<file path="src/rtl/mem_arb_pkg.sv">
// Shared types and sizes for the two-port memory arbiter.
package mem_arb_pkg;

    localparam int MEM_AW = 5;
    localparam int MEM_DW = 8;

    typedef enum logic [1:0] {
        IDLE = 2'd0,
        CMD  = 2'd1,
        RESP = 2'd2
    } arb_state_t;

    // One requester's access, as captured into the command registers.
    typedef struct packed {
        logic              we;
        logic [MEM_AW-1:0] addr;
        logic [MEM_DW-1:0] wdata;
    } mem_req_t;

endpackage

</file>
<file path="src/rtl/rr_arb2.sv">
// Two-input arbiter: combinational grant, last-grant pointer updated on enable.
module rr_arb2 (
    input  logic       clk,
    input  logic       rst_,
    input  logic       fixed_pri,
    input  logic [1:0] req,
    input  logic       en,
    output logic [1:0] gnt
);

    logic last_r;   // 1 = port 1 won the most recent grant

    // Grant: a lone requester wins; a tie goes to port 0 under fixed priority, else to the port that did not win last
    always_comb begin
        gnt = 2'b00;
        if (req == 2'b11) begin
            if (fixed_pri || last_r) begin
                gnt = 2'b01;
            end else begin
                gnt = 2'b10;
            end
        end else begin
            gnt = req;
        end
    end

    // Pointer starts at "last = port 1" so port 0 wins the first tie
    always_ff @(posedge clk or negedge rst_) begin
        if (!rst_) begin
            last_r <= 1'b1;
        end else if (en && (gnt != 2'b00)) begin
            last_r <= gnt[1];
        end
    end

endmodule

</file>
<file path="src/rtl/mem_arbiter.sv">
// Two-port arbiter/sequencer for the 32x8 synchronous mem block.
// IDLE -> CMD (command on pins one cycle) -> RESP (ack + read data), with
// back-to-back issue of the other port straight out of RESP.
module mem_arbiter
    import mem_arb_pkg::*;
#(
    parameter int AW        = MEM_AW,
    parameter int DW        = MEM_DW,
    parameter int FIXED_PRI = 0
) (
    input  logic          clk,
    input  logic          rst_,
    input  logic          req0,
    input  logic          we0,
    input  logic [AW-1:0] addr0,
    input  logic [DW-1:0] wdata0,
    output logic          ack0,
    output logic [DW-1:0] rdata0,
    input  logic          req1,
    input  logic          we1,
    input  logic [AW-1:0] addr1,
    input  logic [DW-1:0] wdata1,
    output logic          ack1,
    output logic [DW-1:0] rdata1,
    output logic          mem_read,
    output logic          mem_write,
    output logic [AW-1:0] mem_addr,
    output logic [DW-1:0] mem_wdata,
    input  logic [DW-1:0] mem_rdata,
    output logic          busy,
    output logic          owner
);

    arb_state_t    state_r, state_nxt_s;
    logic [1:0]    arb_req_s, gnt_s;
    logic          arb_en_s, issue_s;
    mem_req_t      win_s;   // AW/DW must equal MEM_AW/MEM_DW
    logic          mem_read_r, mem_write_r, ack0_r, ack1_r, busy_r, owner_r;
    logic [AW-1:0] mem_addr_r;
    logic [DW-1:0] mem_wdata_r, rdata0_r, rdata1_r;

    // Which requests may compete this cycle; in RESP the completing owner still holds req and is masked
    always_comb begin
        arb_req_s = 2'b00;
        arb_en_s  = 1'b0;
        case (state_r)
            IDLE: begin
                arb_req_s = {req1, req0};
                arb_en_s  = 1'b1;
            end
            RESP: begin
                if (owner_r) begin
                    arb_req_s = {1'b0, req0};
                end else begin
                    arb_req_s = {req1, 1'b0};
                end
                arb_en_s = 1'b1;
            end
            CMD: begin
                arb_en_s = 1'b0;
            end
            default: begin
                arb_en_s = 1'b0;
            end
        endcase
    end

    rr_arb2 u_arb (
        .clk       (clk),
        .rst_      (rst_),
        .fixed_pri ((FIXED_PRI != 0) ? 1'b1 : 1'b0),
        .req       (arb_req_s),
        .en        (issue_s),
        .gnt       (gnt_s)
    );

    // Next state and the winning port's access fields
    always_comb begin
        issue_s     = arb_en_s && (gnt_s != 2'b00);
        state_nxt_s = state_r;
        if (gnt_s[1]) begin
            win_s = '{we: we1, addr: addr1, wdata: wdata1};
        end else begin
            win_s = '{we: we0, addr: addr0, wdata: wdata0};
        end
        case (state_r)
            IDLE, RESP: begin
                if (issue_s) begin
                    state_nxt_s = CMD;
                end else begin
                    state_nxt_s = IDLE;
                end
            end
            CMD:     state_nxt_s = RESP;
            default: state_nxt_s = IDLE;
        endcase
    end

    // State register
    always_ff @(posedge clk or negedge rst_) begin
        if (!rst_) begin
            state_r <= IDLE;
        end else begin
            state_r <= state_nxt_s;
        end
    end

    // Command registers: load on issue, drop the strobe after its single CMD cycle
    always_ff @(posedge clk or negedge rst_) begin
        if (!rst_) begin
            mem_read_r  <= 1'b0;
            mem_write_r <= 1'b0;
            mem_addr_r  <= '0;
            mem_wdata_r <= '0;
            owner_r     <= 1'b0;
        end else if (issue_s) begin
            mem_read_r  <= !win_s.we;
            mem_write_r <= win_s.we;
            mem_addr_r  <= win_s.addr;
            mem_wdata_r <= win_s.wdata;
            owner_r     <= gnt_s[1];
        end else if (state_r == CMD) begin
            mem_read_r  <= 1'b0;
            mem_write_r <= 1'b0;
        end
    end

    // Ack pulse for the owner during RESP, and busy whenever the next state is not IDLE
    always_ff @(posedge clk or negedge rst_) begin
        if (!rst_) begin
            ack0_r <= 1'b0;
            ack1_r <= 1'b0;
            busy_r <= 1'b0;
        end else begin
            ack0_r <= (state_r == CMD) && !owner_r;
            ack1_r <= (state_r == CMD) && owner_r;
            busy_r <= (state_nxt_s != IDLE);
        end
    end

    // Per-port read data hold, captured at the end of that port's RESP
    always_ff @(posedge clk or negedge rst_) begin
        if (!rst_) begin
            rdata0_r <= '0;
            rdata1_r <= '0;
        end else if (state_r == RESP) begin
            if (owner_r) begin
                rdata1_r <= mem_rdata;
            end else begin
                rdata0_r <= mem_rdata;
            end
        end
    end

    // Owning port sees mem_rdata directly in RESP; the other keeps its previous value
    always_comb begin
        if ((state_r == RESP) && !owner_r) begin
            rdata0 = mem_rdata;
        end else begin
            rdata0 = rdata0_r;
        end
        if ((state_r == RESP) && owner_r) begin
            rdata1 = mem_rdata;
        end else begin
            rdata1 = rdata1_r;
        end
    end

    assign mem_read  = mem_read_r;
    assign mem_write = mem_write_r;
    assign mem_addr  = mem_addr_r;
    assign mem_wdata = mem_wdata_r;
    assign ack0      = ack0_r;
    assign ack1      = ack1_r;
    assign busy      = busy_r;
    assign owner     = owner_r;

endmodule

</file>
<file path="config.mk">
export PLATFORM = ihp-sg13g2
export DESIGN_NAME = mem_arbiter
export DESIGN_NICKNAME = d
export VERILOG_FILES = /design/src/rtl/mem_arb_pkg.sv /design/src/rtl/rr_arb2.sv /design/src/rtl/mem_arbiter.sv
export SDC_FILE = /design/constraint.sdc
export NUM_CORES = 1
export LEC_CHECK = 0
export BUFFER_PORTS_ARGS = -buffer_cell sg13g2_buf_2
export CORE_ASPECT_RATIO = 1.1
export CORE_MARGIN = 22
export CORE_UTILIZATION = 48
export CTS_CLUSTER_DIAMETER = 30
export DETAILED_ROUTE_END_ITERATION = 7
export GPL_TIMING_DRIVEN = 0
export PLACE_DENSITY = 0.81
export SLEW_MARGIN = 10
export SYNTH_ARGS = -nofsm -noshare
export SYNTH_HDL_FRONTEND = slang
export SYNTH_SLANG_ARGS = --single-unit
</file>
<file path="constraint.sdc">
create_clock -name clk -period 1.05 [get_ports clk]
set_input_delay 0.0525 -clock clk [delete_from_list [all_inputs] [get_ports clk]]
set_output_delay 0.0525 -clock clk [all_outputs]
set_load 0.01 [all_outputs]
</file>
# ---- Yosys cells after proc, flatten, opt, wreduce, memory -nomap -nowiden
# Index checks and enable logic that the tools add are counted.
dict set report classes {
  n_reduce_logical 15
  n_mux 13
  n_eq_ne 3
  n_bitwise 1
}
# cell n
set ops {}
lappend ops {{2-to-1 mux 8 bit} 2}
lappend ops {{2-to-1 mux 14 bit} 1}
lappend ops {{case mux 2 bit (2 select lines)} 2}
lappend ops {{logical AND 1 bit} 6}
lappend ops {{2-to-1 mux 2 bit} 3}
lappend ops {{nonzero test 2 bit} 3}
lappend ops {{2-to-1 mux 1 bit} 5}
lappend ops {{equality test 2 bit (second input constant)} 2}
lappend ops {{AND reduction 2 bit} 2}
lappend ops {{equality test 2 x 1 -> 1 bit (second input constant)} 1}
lappend ops {{logical NOT 1 bit} 2}
lappend ops {{logical NOT 2 bit} 1}
lappend ops {{OR reduction 2 bit} 1}
lappend ops {{NOT 1 bit} 1}
dict set report totals {
  word_cells 44
  output_inout_bits 35
  reg_bits 38
}

# ---- Logic depth before layout (Yosys ltp)
dict set report logic_depth {
  ltp_word 9
  mapped_depth 7
}

# ---- Modules after synthesis
# Synthesis repeated with hierarchy kept, for this count alone.
dict set report unflattened {
  hier_cells 119
  area_unflattened_um2 3079.0
}
# mod instances seq_area_each_um2 cells_per_inst area_per_inst_um2
set modules_own_cells {}
lappend modules_own_cells {mem_arbiter 1 1812.6 109 2948.4}
lappend modules_own_cells {rr_arb2 1 49.0 10 130.6}

# ---- Worst setup path before layout
# OpenSTA, ideal clock, no wires.
dict set report synth_timing {
  path_type {flip-flop to flip-flop}
  start {register owner_r (netlist: owner)}
  end {register rdata0_r[0]}
  period_less_slack_ns 0.893
  required_time_ns 0.918
  stages_incl_launch_ff 4
  arrival_ns 0.761
  slack_ns 0.157
  path_buffers 0
  cell_sequence {dfrbpq_1 -> nand2b_1 -> nor2_2 -> mux2_1}
}
dict set report synth_between {
  elab_chain_cells 2
}
# element line
set synth_lines {}
lappend synth_lines {{start: declaration} mem_arbiter.sv:38} ;# logic mem_read_r, mem_write_r, ack0_r, ack1_r, busy_r, owner_r;
lappend synth_lines {{start signal: assignment} mem_arbiter.sv:121} ;# owner_r <= gnt_s[1];
lappend synth_lines {{NOT 1 bit (no source line)} n/a}
lappend synth_lines {{AND reduction 2 bit (no source line)} n/a}
lappend synth_lines {{end signal: assignment} mem_arbiter.sv:150} ;# rdata0_r <= mem_rdata;
lappend synth_lines {{end: declaration} mem_arbiter.sv:40} ;# logic [DW-1:0] mem_wdata_r, rdata0_r, rdata1_r;
# Every way passes these cells.
# A chain may end at the register's enable or synchronous reset.

# ---- Final worst setup path
dict set report layout_timing {
  start {register owner_r (netlist: owner)}
  end {output rdata0[1]}
}
dict set report layout_between {
  elab_chain_cells 3
}
# element line
set layout_lines {}
lappend layout_lines {{logical NOT 1 bit} mem_arbiter.sv:157} ;# if ((state_r == RESP) && !owner_r) begin
lappend layout_lines {{logical AND 1 bit} mem_arbiter.sv:157}
lappend layout_lines {{2-to-1 mux 8 bit} mem_arbiter.sv:157}
lappend layout_lines {{end: declaration} mem_arbiter.sv:18} ;# output logic [DW-1:0] rdata0,
# Every way passes these cells.

==> impl_metrics.tcl <==
set metrics [dict create \
    required_ps 1000 \
    p_leak_nw 139 \
    ys_ff_latch 38 \
    cp-start-kind "flop" \
    power.share.sequential_pct 50.5 \
    initial_utilization_pct 49.9 \
    sw_frac_of_total_pct 25.3 \
    grt_usage_pct 6.50 \
    grt_pass1_vias 1453 \
    seq_area_frac_synth_pct 63.6 \
    finalSetupViolCount 23 \
    irDropWorstVdd_mv 9.82 \
    syn_to_final_growth_pct 45.8 \
    htreeDepth 3 \
    max_freq_mhz 892 \
    syn_inst 132 \
    cts_tree "built" \
    cap_violations 0 \
    worstMarginPinSlew_ps 240 \
    place_congestion 0.571 \
    routed_via_density 5.26 \
    ys_types 21 \
    syn_nets 172 \
    drive_gt1_share_pct 43.7 \
    drv_fanout 0 \
    fin_worst_skew_ps 6.17 \
    yosys.area.top_type_share_pct 63.6 \
    detail-route-antenna-nets 0 \
    die_h_um 126 \
    ys_top_cells_by_area "dfrbpq_1 (64%), mux2_1 (9.9%), a22oi_1 (5.2%)" \
    ys_warn_count 1 \
    violations "setup timing" \
    drc 0 \
    combinationalPowerShare_pct 39.4 \
    grt_pass1_wl_um 10100 \
    io_buffers 74 \
    overflow 0 \
    antenna_found_initial 0 \
    hold_path.class "in2reg" \
    clockBufferDepth 2 \
    power_density_nw_per_um2 1460 \
    ios 75 \
    dp_hpwl_um 5240 \
    vias 1372 \
    stdcell_count 261 \
    final_area_um2 4270 \
    period_needed_ps 1120 \
    n_antenna_cell 0 \
    drv_slew 0 \
    core-area_um2 5870 \
    worst_ep_arrival_time_ps 1070 \
    relSlewSlack_pct 90.4 \
    die_area_um2 14900 \
    initialDrtViolationCount 107 \
    cts_buffers 9 \
    p_sw_mw 1.57 \
    rsz0062_at_grt "yes" \
    first_pass_iters 4 \
    netlist_area_um2 2930 \
    status "finished, violations left" \
    numClockSinks 38 \
    n_tap_cell 0 \
    wirelength_um 7080 \
    endpoint_kind "output port" \
    rows 21 \
    grt_max_degree 9 \
    nets 301 \
    clk_pin_slew_worst_paths_ps 40 \
    placedCellCount 217 \
    criticalPathCategory "reg2out" \
    insertion_delay_ps 220 \
    post-route-period-util_pct 107 \
    p_int_mw 4.65 \
    worstPathMaxFanout 5 \
    hold_viol 0 \
    wl_per_cell_um 27.1 \
    yosysTopAreaCell "dfrbpq_1" \
    setup_ws_ps -71.6 \
    placed_cell_area_um2 3680 \
    fp.dieW_um 118 \
    p_clk_share_pct 10.1 \
    avgSynthCellArea_um2 22.2 \
    cts_root_buf "buf_4" \
]
-- final cells by class --
| cell class | instances | area [um2] |
|---|---|---|
| plain buffers | 5 | 152 |
| clock buffers | 9 | 131 |
| clock inverters | 2 | 10.9 |
| fillers | 248 | 1600 |
| inverters | 16 | 92.5 |
| multi-input cells | 72 | 865 |
| flip-flops and latches | 38 | 1870 |
| repair buffers | 119 | 1150 |
-- kinds of logic (layout without fill, tap and decap cells) --
group           Yosys count  count (layout)  share of synthesized area [%]
simple gates             20              20                           6.20
compound gates           36              36                           12.6
mux                      16              16                           9.92
buf+inv                  22             151                           7.68
flops                    38              38                           63.6
-- cell usage in the layout, fill, tap and decap left out, types with 4 or more instances in the layout --
cell type	count
buf_1	30
buf_4	12
dfrbpq_1	35
o21ai_1	16
buf_8	7
a22oi_1	14
mux2_1	16
inv_1	17
nor2_2	4
buf_2	80
-- metrics by stage --
step                TNS, ps  hold WS [ps]  util [%]  total power, mW  setup WS, ps
floorplan                 0           133         -             4.19           157
global placement          0           210      61.3             4.98          66.4
detailed placement    -5780           213      62.7             5.07          -253
CTS                   -1020          15.1      69.3             5.95         -93.2
global route          -3000          10.1      72.8             6.54          -160
finish                 -956          23.3      72.8             6.22         -71.6
-- path summary, 6_finish.rpt --
check                                        startpoint                      end  slack, ps  depth (start not counted)
worst max-delay path                  owner$_DFFE_PN0P_                rdata0[1]        -70                          6
worst max register to register        owner$_DFFE_PN0P_  mem_addr[2]$_DFFE_PN0P_        -30                         10
max in group asynchronous                          rst_    mem_write$_DFFE_PN0P_        390                          4
worst min register to register  mem_addr[3]$_DFFE_PN0P_  mem_addr[3]$_DFFE_PN0P_        300                          2
worst min-delay path                           addr0[3]  mem_addr[3]$_DFFE_PN0P_         20                          3
min in group asynchronous                          rst_  rdata1_r[2]$_DFFE_PN0P_        140                          2
-- power by group through the flow --
stage          logic [mW]  registers (mW)  clock network (mW)
2_1_floorplan        1.00            3.19                   0
3_3_place_gp         1.84            3.14                   0
3_5_place_dp         1.93            3.14                   0
4_1_cts              2.17            3.14               0.639
5_1_grt              2.66            3.19               0.692
6_report             2.45            3.14               0.628
-- sequential cells by signal, indices dropped and copies added (netlist names) --
| signal | cells |
|---|---|
| ack0 | 1 |
| ack1 | 1 |
| busy | 1 |
| mem_addr | 5 |
| mem_read | 1 |
| mem_wdata | 8 |
| mem_write | 1 |
| owner | 1 |
| rdata0_r | 8 |
| rdata1_r | 8 |
| state_r | 2 |
| u_arb.last_r | 1 |
-- synthesized netlist by cell type, drive strengths merged --
cell / instances
dfrbpq: 38
inv: 16
mux2: 16
o21ai: 16
a22oi: 14
nor2: 7
buf: 6
nand2: 3
nor2b: 3
a21o: 2
a21oi: 2
a221oi: 2
and2: 2
nand2b: 2
and3: 1
nand3b: 1
nor3: 1
-- timing repair --
action	CTS	global route
setup buffers	21	13
endpoints found under the setup margin	46	32
pin swaps	3	10
gates resized for setup	16	18
hold buffers	1	0
endpoints found under the hold margin	1	0
-- worst max-delay path, stage by stage, from the launching register on --
cell and delay (ps):
dfrbpq_2 190, buf_8 80, nand2b_2 120, nor2_2 90, buf_2 110, mux2_1 160
buf_2 90
-- routing by layer --
metal / global-route usage, % / routed length, um
Metal2: 15.4 / 3720
Metal3: 10.8 / 3180
Metal4: 0.323 / 186
Metal5: 0 / 0
Power figures use the tool's default switching activity.
